[src/rtl/centroid_pkg.sv]
// -----------------------------------------------------------------------------
// centroid_pkg
// Shared definitions for the centroid reporting path:
//   - state_t        : scan state machine encoding (IDLE..DONE)
//   - LOC_W_DEF      : default width of area / coordinate sums and centroids
//   - ID_W_DEF       : default width of object IDs and label counts
//   - centroid_rec_t : one emitted record {id, cx, cy, area}
// -----------------------------------------------------------------------------
`ifndef LOC_SIZE
`define LOC_SIZE 32
`endif
`ifndef WORD_SIZE
`define WORD_SIZE 8
`endif

package centroid_pkg;

    localparam int LOC_W_DEF  = `LOC_SIZE;
    localparam int ID_W_DEF   = `WORD_SIZE;
    localparam int RD_LAT_DEF = 1;

    typedef enum logic [2:0] {
        ST_IDLE,
        ST_ISSUE,
        ST_WAIT,
        ST_CAPTURE,
        ST_DIVIDE,
        ST_EMIT,
        ST_DONE
    } state_t;

    typedef struct packed {
        logic [ID_W_DEF-1:0]  id;
        logic [LOC_W_DEF-1:0] cx;
        logic [LOC_W_DEF-1:0] cy;
        logic [LOC_W_DEF-1:0] area;
    } centroid_rec_t;

endpackage

[src/rtl/centroid_reader_divider.sv]
// -----------------------------------------------------------------------------
// serial_divider
// W-bit restoring unsigned divider, one quotient bit per clock.
// A 'go' pulse loads the operands; exactly W cycles later the quotient is
// final and 'ready' pulses for one cycle. Remainder is not exported.
// Ports:
//   clk, reset_n   clock / asynchronous active-low reset
//   go             load dividend/divisor and start
//   dividend       numerator (sampled on go)
//   divisor        denominator (sampled on go, must be non-zero)
//   quotient       floor(dividend / divisor), valid when ready pulses
//   busy           iteration in progress
//   ready          one-cycle pulse when quotient is final
// -----------------------------------------------------------------------------
module serial_divider #(
    parameter int W = 32
) (
    input  logic         clk,
    input  logic         reset_n,
    input  logic         go,
    input  logic [W-1:0] dividend,
    input  logic [W-1:0] divisor,
    output logic [W-1:0] quotient,
    output logic         busy,
    output logic         ready
);

    localparam int CW = $clog2(W + 1);

    logic [W-1:0]  rem_reg;
    logic [W-1:0]  quo_reg;
    logic [W-1:0]  dvs_reg;
    logic [CW-1:0] cnt_reg;
    logic          busy_reg;
    logic          ready_reg;

    // Partial remainder shifted left with the next dividend bit; the
    // remainder is always below the divisor so W bits suffice, and bit W
    // of the difference is the "would go negative" flag.
    logic [W:0] shifted;
    logic [W:0] diff;

    assign shifted = {rem_reg, quo_reg[W-1]};
    assign diff    = shifted - {1'b0, dvs_reg};

    always_ff @(posedge clk or negedge reset_n) begin
        if (!reset_n) begin
            rem_reg   <= '0;
            quo_reg   <= '0;
            dvs_reg   <= '0;
            cnt_reg   <= '0;
            busy_reg  <= 1'b0;
            ready_reg <= 1'b0;
        end else begin
            ready_reg <= 1'b0;
            if (go) begin
                rem_reg  <= '0;
                quo_reg  <= dividend;
                dvs_reg  <= divisor;
                cnt_reg  <= CW'(W);
                busy_reg <= 1'b1;
            end else if (busy_reg) begin
                // Dividend bits shift out of the top of quo_reg while the
                // quotient bits shift in at the bottom.
                if (!diff[W]) begin
                    rem_reg <= diff[W-1:0];
                end else begin
                    rem_reg <= shifted[W-1:0];
                end
                quo_reg <= {quo_reg[W-2:0], ~diff[W]};
                cnt_reg <= cnt_reg - CW'(1);
                if (cnt_reg == CW'(1)) begin
                    busy_reg  <= 1'b0;
                    ready_reg <= 1'b1;
                end
            end
        end
    end

    assign quotient = quo_reg;
    assign busy     = busy_reg;
    assign ready    = ready_reg;

endmodule

[src/rtl/centroid_reader.sv]
// -----------------------------------------------------------------------------
// centroid_reader
// Walks object IDs 1..num_labels through the connected-components data
// table, divides the x/y coordinate sums by the object area and emits one
// centroid record per live (non-zero area) object on a valid/ready stream.
// Ports:
//   clk, reset_n            clock / asynchronous active-low reset
//   start, num_labels       scan request and label count (sampled when idle)
//   obj_id                  table query address
//   obj_area, obj_x, obj_y  table data, valid RD_LAT cycles after obj_id
//   out_valid, out_ready    record handshake
//   out_id/out_cx/out_cy/out_area  record fields
//   busy, done, reported    scan status and count of records accepted
// -----------------------------------------------------------------------------
module centroid_reader
    import centroid_pkg::*;
#(
    parameter int LOC_W  = LOC_W_DEF,
    parameter int ID_W   = ID_W_DEF,
    parameter int RD_LAT = RD_LAT_DEF
) (
    input  logic             clk,
    input  logic             reset_n,
    input  logic             start,
    input  logic [ID_W-1:0]  num_labels,
    output logic [ID_W-1:0]  obj_id,
    input  logic [LOC_W-1:0] obj_area,
    input  logic [LOC_W-1:0] obj_x,
    input  logic [LOC_W-1:0] obj_y,
    output logic             out_valid,
    input  logic             out_ready,
    output logic [ID_W-1:0]  out_id,
    output logic [LOC_W-1:0] out_cx,
    output logic [LOC_W-1:0] out_cy,
    output logic [LOC_W-1:0] out_area,
    output logic             busy,
    output logic             done,
    output logic [ID_W-1:0]  reported
);

    localparam int CNT_W = 3;

    state_t            state_reg;
    logic [ID_W-1:0]   n_reg;
    logic [ID_W-1:0]   obj_id_reg;
    logic [ID_W-1:0]   reported_reg;
    logic [CNT_W-1:0]  wait_cnt_reg;
    logic [LOC_W-1:0]  area_reg;
    logic              out_valid_reg;
    logic [ID_W-1:0]   out_id_reg;
    logic [LOC_W-1:0]  out_cx_reg;
    logic [LOC_W-1:0]  out_cy_reg;
    logic [LOC_W-1:0]  out_area_reg;
    logic              busy_reg;
    logic              done_reg;

    // Divider lane 0 handles x, lane 1 handles y. Both are launched straight
    // from the table data in CAPTURE so the quotient lands LOC_W cycles later.
    logic              div_go;
    logic              div_done;
    logic [LOC_W-1:0]  div_dividend [2];
    logic [LOC_W-1:0]  div_quotient [2];
    logic              div_busy     [2];
    logic              div_ready    [2];

    assign div_go          = (state_reg == ST_CAPTURE) && (obj_area != '0);
    assign div_dividend[0] = obj_x;
    assign div_dividend[1] = obj_y;
    assign div_done        = div_ready[0] & div_ready[1] & ~div_busy[0] & ~div_busy[1];

    generate
        for (genvar gi = 0; gi < 2; gi++) begin : g_div
            serial_divider #(
                .W(LOC_W)
            ) u_div (
                .clk      (clk),
                .reset_n  (reset_n),
                .go       (div_go),
                .dividend (div_dividend[gi]),
                .divisor  (obj_area),
                .quotient (div_quotient[gi]),
                .busy     (div_busy[gi]),
                .ready    (div_ready[gi])
            );
        end
    endgenerate

    always_ff @(posedge clk or negedge reset_n) begin
        if (!reset_n) begin
            state_reg     <= ST_IDLE;
            n_reg         <= '0;
            obj_id_reg    <= '0;
            reported_reg  <= '0;
            wait_cnt_reg  <= '0;
            area_reg      <= '0;
            out_valid_reg <= 1'b0;
            out_id_reg    <= '0;
            out_cx_reg    <= '0;
            out_cy_reg    <= '0;
            out_area_reg  <= '0;
            busy_reg      <= 1'b0;
            done_reg      <= 1'b0;
        end else begin
            done_reg <= 1'b0;
            case (state_reg)
                ST_IDLE: begin
                    if (start) begin
                        n_reg        <= num_labels;
                        reported_reg <= '0;
                        if (num_labels == '0) begin
                            // Empty table: finish straight away.
                            state_reg <= ST_DONE;
                            done_reg  <= 1'b1;
                            busy_reg  <= 1'b0;
                        end else begin
                            busy_reg   <= 1'b1;
                            obj_id_reg <= ID_W'(1);
                            state_reg  <= ST_ISSUE;
                        end
                    end
                end

                ST_ISSUE: begin
                    // ISSUE itself covers the first latency cycle.
                    wait_cnt_reg <= CNT_W'(RD_LAT - 1);
                    state_reg    <= (RD_LAT == 1) ? ST_CAPTURE : ST_WAIT;
                end

                ST_WAIT: begin
                    if (wait_cnt_reg <= CNT_W'(1)) begin
                        state_reg <= ST_CAPTURE;
                    end else begin
                        wait_cnt_reg <= wait_cnt_reg - CNT_W'(1);
                    end
                end

                ST_CAPTURE: begin
                    area_reg <= obj_area;
                    if (obj_area == '0) begin
                        // Label merged away: no record, move on.
                        if (obj_id_reg == n_reg) begin
                            state_reg  <= ST_DONE;
                            done_reg   <= 1'b1;
                            busy_reg   <= 1'b0;
                            obj_id_reg <= '0;
                        end else begin
                            obj_id_reg <= obj_id_reg + ID_W'(1);
                            state_reg  <= ST_ISSUE;
                        end
                    end else begin
                        state_reg <= ST_DIVIDE;
                    end
                end

                ST_DIVIDE: begin
                    if (div_done) begin
                        out_valid_reg <= 1'b1;
                        out_id_reg    <= obj_id_reg;
                        out_cx_reg    <= div_quotient[0];
                        out_cy_reg    <= div_quotient[1];
                        out_area_reg  <= area_reg;
                        state_reg     <= ST_EMIT;
                    end
                end

                ST_EMIT: begin
                    // Fields stay registered and untouched until accepted.
                    if (out_ready) begin
                        out_valid_reg <= 1'b0;
                        reported_reg  <= reported_reg + ID_W'(1);
                        if (obj_id_reg == n_reg) begin
                            state_reg  <= ST_DONE;
                            done_reg   <= 1'b1;
                            busy_reg   <= 1'b0;
                            obj_id_reg <= '0;
                        end else begin
                            obj_id_reg <= obj_id_reg + ID_W'(1);
                            state_reg  <= ST_ISSUE;
                        end
                    end
                end

                ST_DONE: begin
                    // done/busy/obj_id were updated on entry; just return.
                    state_reg <= ST_IDLE;
                end

                default: begin
                    state_reg <= ST_IDLE;
                end
            endcase
        end
    end

    assign obj_id    = obj_id_reg;
    assign out_valid = out_valid_reg;
    assign out_id    = out_id_reg;
    assign out_cx    = out_cx_reg;
    assign out_cy    = out_cy_reg;
    assign out_area  = out_area_reg;
    assign busy      = busy_reg;
    assign done      = done_reg;
    assign reported  = reported_reg;

endmodule

[config.mk]
export PLATFORM = asap7
export DESIGN_NAME = centroid_reader
export DESIGN_NICKNAME = d
export VERILOG_FILES = /design/src/rtl/centroid_pkg.sv /design/src/rtl/centroid_reader_divider.sv /design/src/rtl/centroid_reader.sv
export SDC_FILE = /design/constraint.sdc
export NUM_CORES = 1
export LEC_CHECK = 0
export ABC_AREA = 1
export BUFFER_PORTS_ARGS = -buffer_cell BUFx4_ASAP7_75t_R
export CORE_MARGIN = 1
export CORE_UTILIZATION = 45
export CORNER = TC
export DETAILED_ROUTE_END_ITERATION = 7
export GPL_TIMING_DRIVEN = 0
export PLACE_DENSITY_LB_ADDON = 0.1
export SYNTH_ARGS = -nofsm -noshare
export SYNTH_HDL_FRONTEND = slang
export SYNTH_SLANG_ARGS = --single-unit
[constraint.sdc]
# times in ps, capacitances in fF
create_clock -name clk -period 1040 [get_ports clk]
set_clock_uncertainty 10 [all_clocks]
set_input_delay 208 -clock clk [delete_from_list [all_inputs] [get_ports clk]]
set_output_delay 208 -clock clk [all_outputs]
set_load 1 [all_outputs]
==> impl_metrics.env, run 1 <==
export IMPL_ys_warn_count=1
export IMPL_synth_cell_area_um2=347
export IMPL_whs_path_depth=1
export IMPL_vias=24500
export IMPL_grt_overflow=0
export IMPL_min_to="g_div[1].u_div.quotient[30]"
export IMPL_ys_seq_area_share_pct=37.7
export IMPL_grt_max_degree=92
export IMPL_wl_m2_um=3260
export IMPL_hp_class="flip-flop to flip-flop"
export IMPL_ys_ff_latch=345
export IMPL_hpwl_um=6720
export IMPL_tightest_slew_ps=288
export IMPL_ant_nets=0
export IMPL_cp_start_kind="flip-flop"
export IMPL_critPathKind="flip-flop to flip-flop"
export IMPL_die_area_um2=885
export IMPL_slew_violations=0
export IMPL_slew_headroom_pct=9.87
export IMPL_wl_per_cell_um=2.32
export IMPL_r2r_end="g_div[0].u_div.rem_reg[8]"
export IMPL_drt_iter0_drc=458
export IMPL_globalplace_congestion=0.613
export IMPL_hp_start="g_div[1].u_div.quotient[29]"
export IMPL_dieWidth_um=29.7
export IMPL_clkLatencyLatePin_ps=95
export IMPL_fin_crit_ps=505
export IMPL_crit_arrival_ps=567
export IMPL_cts_sinks=345
export IMPL_cts_resized=0
export IMPL_cts_root_buf="BUFx8"
export IMPL_cts_tree="done"
export IMPL_rsz0062_at_grt="no"
export IMPL_worst_hold_slack_ps=44.0
export IMPL_drc_errors=0
export IMPL_initial_core_util_pct=45.4
export IMPL_cap_violations=0
export IMPL_cts_setup_buffers=0
export IMPL_worstPathMaxFanout=10
export IMPL_max_clock_freq_mhz=1980
export IMPL_grt_pass1_vias=22700
export IMPL_syn_inst=2710
export IMPL_synth_cell_types=35
export IMPL_fillers=4208
export IMPL_grt_pass1_wl_um=12700
export IMPL_worstPathRequired_ps=1102
export IMPL_clk_pin_slew_worst_paths_ps=17
export IMPL_r2r_start="g_div[1].u_div.dvs_reg[0]"
export IMPL_drive_gt1_share_pct=21.1
export IMPL_drt_wl_total_um=8310
export IMPL_vias_per_cell=6.83
export IMPL_io_pin_count=231
export IMPL_avgSynthCellArea_um2=0.128
export IMPL_period_share_pct=48.6
export IMPL_drt_first_pass_iters=4
export IMPL_cts_htree_levels=1
export IMPL_final_setup_viol_count=0
export IMPL_cts_buffers=22
export IMPL_cts_buffer_depth=3
export IMPL_m4_length_um=744
export IMPL_hold_violations=0
export IMPL_final_nets=3421
export IMPL_outcome="complete, no violations"
export IMPL_final_common_cell="INVx1"
export IMPL_grt_usage_pct=11.2
export IMPL_coreArea_um2=763
export IMPL_fin_setup_tns_ps=0
export IMPL_port_buffers=230
export IMPL_r2r_cells=14
export IMPL_dieHeight_um=29.7
export IMPL_end_kind="flip-flop"
export IMPL_reg2reg_slack_ps=535
export IMPL_hold_buffers=0
export IMPL_diodes=0
export IMPL_final_cell_mix="INVx1, NOR2x1, DFFASRHQNx1, TIEHIx1, OAI21x1"
export IMPL_m3_length_um=4130
export IMPL_area_growth_pct=16.6
export IMPL_placementRows=102
==> stage by stage <==
step	area, um2	instances	util [%]	setup slack (ps)
5_1_grt	404	3583	53.0	520
3_5_place_dp	394	3543	51.6	447
2_1_floorplan	362	3054	-	535
4_1_cts	404	3583	53.0	538
3_3_place_gp	392	3540	51.4	440
6_report	404	3583	53.0	535
==> how the worst max path moves through the flow <==
| stage | to | start | depth (start not counted) | slack [ps] |
|---|---|---|---|---|
| after detailed placement | g_div[1].u_div.rem_reg[22] | obj_area[31] | 10 | 447 |
| final | g_div[0].u_div.rem_reg[8] | g_div[1].u_div.dvs_reg[0] | 14 | 535 |
| after floorplan | g_div[1].u_div.rem_reg[1] | obj_area[17] | 9 | 535 |
| after CTS | g_div[0].u_div.rem_reg[8] | g_div[1].u_div.dvs_reg[0] | 14 | 538 |
| after global routing | g_div[0].u_div.rem_reg[8] | g_div[1].u_div.dvs_reg[0] | 14 | 520 |
| after global placement | g_div[1].u_div.quotient[21] | reset_n | 1 | 440 |
==> synthesized netlist by cell type <==
| library cell | count | area share [%] |
|---|---|---|
| XOR2x2 | 93 | 4.3 |
| NAND3x1 | 14 | 0.65 |
| INVx1 | 491 | 6.2 |
| XNOR2x1 | 4 | 0.20 |
| BUFx4f | 3 | 0.10 |
| OAI21x1 | 307 | 10 |
| AND2x2 | 123 | 3.1 |
| OR4x1 | 13 | 0.38 |
| AO32x1 | 1 | 0.034 |
| BUFx2 | 72 | 1.5 |
| AND4x1 | 3 | 0.088 |
| AND3x1 | 50 | 1.3 |
| AND5x1 | 2 | 0.067 |
| OR3x1 | 31 | 0.78 |
| OA211x2 | 2 | 0.067 |
| OAI22x1 | 3 | 0.13 |
| XNOR2x2 | 56 | 2.6 |
| NAND2x1 | 286 | 7.2 |
| NOR2x1 | 346 | 8.7 |
| AO21x1 | 220 | 5.6 |
| OA21x2 | 18 | 0.53 |
| AOI22x1 | 22 | 0.93 |
| INVx2 | 4 | 0.067 |
| AO221x1 | 1 | 0.042 |
| NAND3x2 | 4 | 0.34 |
| TIEHIx1 | 1 | 0.013 |
| BUFx12f | 3 | 0.23 |
| AOI21x1 | 140 | 4.7 |
| BUFx3 | 8 | 0.20 |
| NAND2x2 | 12 | 0.50 |
| DFFASRHQNx1 | 345 | 38 |
| NOR2x2 | 11 | 0.46 |
| BUFx6f | 18 | 0.76 |
| MAJx2 | 1 | 0.038 |
| FAx1 | 2 | 0.12 |
==> routing by layer <==
layer / vias to the layer above / track usage, % / share of wire [%]
M7: - / 0 / 0
M6: 0 / 0 / 0
M5: 0 / 1.60 / 2.2
M4: 186 / 2.72 / 8.9
M3: 1264 / 23.2 / 50
M2: 13800 / 27.0 / 39
M1: 9268 / - / -
==> critical path: stages (launching register included) <==
cell and delay [ps]:
DFFASRHQNx1 78, INVx1 40, NAND2x1 20, FAx1 43
INVx1 32, OAI21x1 18, AOI21x1 21, NAND2x1 18
AOI21x1 16, OAI21x1 34, NAND3x2 24, NAND2x2 45
BUFx12f 36, NOR2x1 18, OAI21x1 14
==> cell type report <==
class	instances	area [um2]	area share, %
plain buffers	104	9.71	2.40
tie cells	345	15.1	3.73
inverters	495	21.7	5.37
clock buffers	29	8.05	1.99
multi-input cells	1765	184	45.6
repair buffers	233	24.9	6.16
well taps	256	7.46	1.85
clock inverters	11	2.17	0.538
flip-flops and latches	345	131	32.4
==> cells by family (layout without fill, tap and decap cells) <==
family,Yosys count,count (layout),synth area share [%]
compound gates,714,714,22.3
xor+xnor,153,153,7.10
fa+ha+maj,3,3,0.156
buf+inv,599,872,9.07
flops,345,345,37.7
other cells,1,345,0.0126
simple gates,895,895,23.6
Power of run 1 is not shown: default switching activity piles up to over one toggle a cycle in this logic, so the estimate is an artifact.
==> run 2, diff against run 1 <==
clock period = 421 ps   (was 1040 ps; I/O delays follow)
==> run 2 against run 1 <==
  * The flow now finishes with violations (max-slew violations)
  * Cell area rose by 2.0%
  * Flip-flop and latch count did not move
  * Non-clock buffer count rose by 80
  * Worst hold slack got worse by 37 ps
  * Clock-buffer cell count fell by 1
  * Sequential share of layout area fell by 0.63 points
  * Via count rose by 2.5%
  * Routed wire length rose by 2.2%
==> impl_metrics.env, run 2 (same netlist as run 1, synthesis figures left out) <==
export IMPL_outcome="complete, but fails checks"
export IMPL_violations="max-slew violations"
export IMPL_hp_start="obj_y[0]"
export IMPL_globalplace_congestion=0.602
export IMPL_whs_path_depth=3
export IMPL_r2r_start="g_div[1].u_div.dvs_reg[0]"
export IMPL_tightest_slew_ps=338
export IMPL_cts_buffer_depth=3
export IMPL_wl_m2_um=3290
export IMPL_crit_path_top_delay_cell="DFFASRHQNx1"
export IMPL_final_cell_mix="INVx1, DFFASRHQNx1, TIEHIx1"
export IMPL_period_share_pct=99.2
export IMPL_slew_violations=27
export IMPL_crit_arrival_ps=482
export IMPL_wl_per_cell_um=2.32
export IMPL_clk_pin_slew_worst_paths_ps=17
export IMPL_grt_overflow=0
export IMPL_fillers=4260
export IMPL_final_nets=3501
export IMPL_drt_iter0_drc=432
export IMPL_cp_start_kind="flip-flop"
export IMPL_placementRows=102
export IMPL_fin_crit_ps=418
export IMPL_drt_first_pass_iters=4
export IMPL_r2r_end="g_div[0].u_div.rem_reg[10]"
export IMPL_hold_violations=0
export IMPL_min_to="g_div[1].u_div.quotient[0]"
export IMPL_dieHeight_um=29.7
export IMPL_area_growth_pct=18.9
export IMPL_drive_gt1_share_pct=23.7
export IMPL_reg2reg_slack_ps=3
export IMPL_final_common_cell="INVx1"
export IMPL_initial_core_util_pct=45.4
export IMPL_critPathMaxStageDelay_ps=68
export IMPL_vias=25100
export IMPL_hpwl_um=6720
export IMPL_end_kind="flip-flop"
export IMPL_grt_pass1_vias=22900
export IMPL_crit_top_cell="OAI21x1"
export IMPL_dieWidth_um=29.7
export IMPL_slew_headroom_pct=-5.73
export IMPL_diodes=0
export IMPL_port_buffers=230
export IMPL_worstPathMaxFanout=5
export IMPL_critPathTopFamily="buffers and inverters"
export IMPL_cts_buffers=22
export IMPL_m4_length_um=822
export IMPL_drt_wl_total_um=8500
export IMPL_cap_violations=0
export IMPL_grt_pass1_wl_um=12900
export IMPL_rsz0062_at_grt="yes"
export IMPL_hp_class="input pin to flip-flop"
export IMPL_setup_slack_ps=3.20
export IMPL_crit_buf_inv=5
export IMPL_ant_nets=0
export IMPL_worstPathCellList="INVx2, BUFx6f, NAND2x2, FAx1, INVx1, OAI21x1, AOI21x1, NAND2x1, AOI21x1, OAI21x1, BUFx6f, NAND3x2, NAND2x2, BUFx2, OAI21x1, OAI21x1"
export IMPL_clkLatencyLatePin_ps=97
export IMPL_m3_length_um=4210
export IMPL_dp_worst_setup_slack_ps=-64.0
export IMPL_io_pin_count=231
export IMPL_cts_tree="done"
export IMPL_max_clock_freq_mhz=2390
export IMPL_drc_errors=0
export IMPL_worst_hold_slack_ps=7.46
export IMPL_cts_sinks=345
export IMPL_grt_max_degree=116
export IMPL_critPathKind="flip-flop to flip-flop"
export IMPL_r2r_cells=16
export IMPL_vias_per_cell=6.85
export IMPL_cts_htree_levels=1
export IMPL_die_area_um2=885
export IMPL_final_setup_viol_count=0
export IMPL_cts_root_buf="BUFx8"
export IMPL_grt_usage_pct=11.4
export IMPL_worstPathRequired_ps=485
export IMPL_coreArea_um2=763
run 2: worst min-delay path: stages:
cell	delay [ps]
BUFx4	22
AOI22x1	12
OAI21x1	8
run 2: cell type report:
| cell class | instances | area [um2] | share of cell area (%) |
|---|---|---|---|
| well taps | 256 | 7.46 | 1.81 |
| flip-flops and latches | 345 | 131 | 31.7 |
| clock buffers | 28 | 7.83 | 1.90 |
| repair buffers | 313 | 32.6 | 7.92 |
| plain buffers | 104 | 9.94 | 2.41 |
| inverters | 495 | 21.9 | 5.32 |
| multi-input cells | 1765 | 185 | 44.9 |
| tie cells | 345 | 15.1 | 3.66 |
| clock inverters | 12 | 1.59 | 0.386 |
run 2: per-stage QoR:
step | cell area [um2] | TNS [ps] | utilization [%] | std cells
4_1_cts | 407 | -34.9 | 53.4 | 3620
2_1_floorplan | 362 | -34.5 | - | 3054
6_report | 412 | 0 | 54.0 | 3663
3_3_place_gp | 393 | -15573 | 51.5 | 3540
3_5_place_dp | 394 | -4823 | 51.7 | 3543
5_1_grt | 412 | -386 | 54.0 | 3663
run 2: worst max-delay path by stage:
stage                                         start                           to  slack [ps]  depth (start not counted)
after floorplan           g_div[1].u_div.dvs_reg[0]   g_div[0].u_div.rem_reg[26]          -3                         14
after global placement                      reset_n  g_div[1].u_div.quotient[21]         -76                          1
after detailed placement  g_div[1].u_div.dvs_reg[0]    g_div[0].u_div.rem_reg[9]         -64                         14
after CTS                 g_div[1].u_div.dvs_reg[0]   g_div[1].u_div.rem_reg[15]          -4                         14
after global routing      g_div[1].u_div.dvs_reg[0]   g_div[0].u_div.rem_reg[26]         -13                         16
final                     g_div[1].u_div.dvs_reg[0]   g_div[0].u_div.rem_reg[10]           3                         16
run 2: what timing repair did:
item | in CTS | in global routing
hold endpoints to repair | 52 | 0
resized for setup | 22 | 25
setup buffers | 24 | 37
hold buffers | 12 | 0
pin swaps | 8 | 16
setup endpoints to repair | 133 | 120
gates cloned | 1 | 6
run 2: per-layer routing:
metal  vias to the layer above  GRT usage (%)  part of all wire, %
M4                         179           2.90                  9.7
M7                           -              0                    0
M2                       14100           27.5                   39
M6                           0              0                0.012
M1                        9430              -                    -
M5                           2           1.60                  2.1
M3                        1337           23.5                   49
Power of run 2 is left out for the same reason.
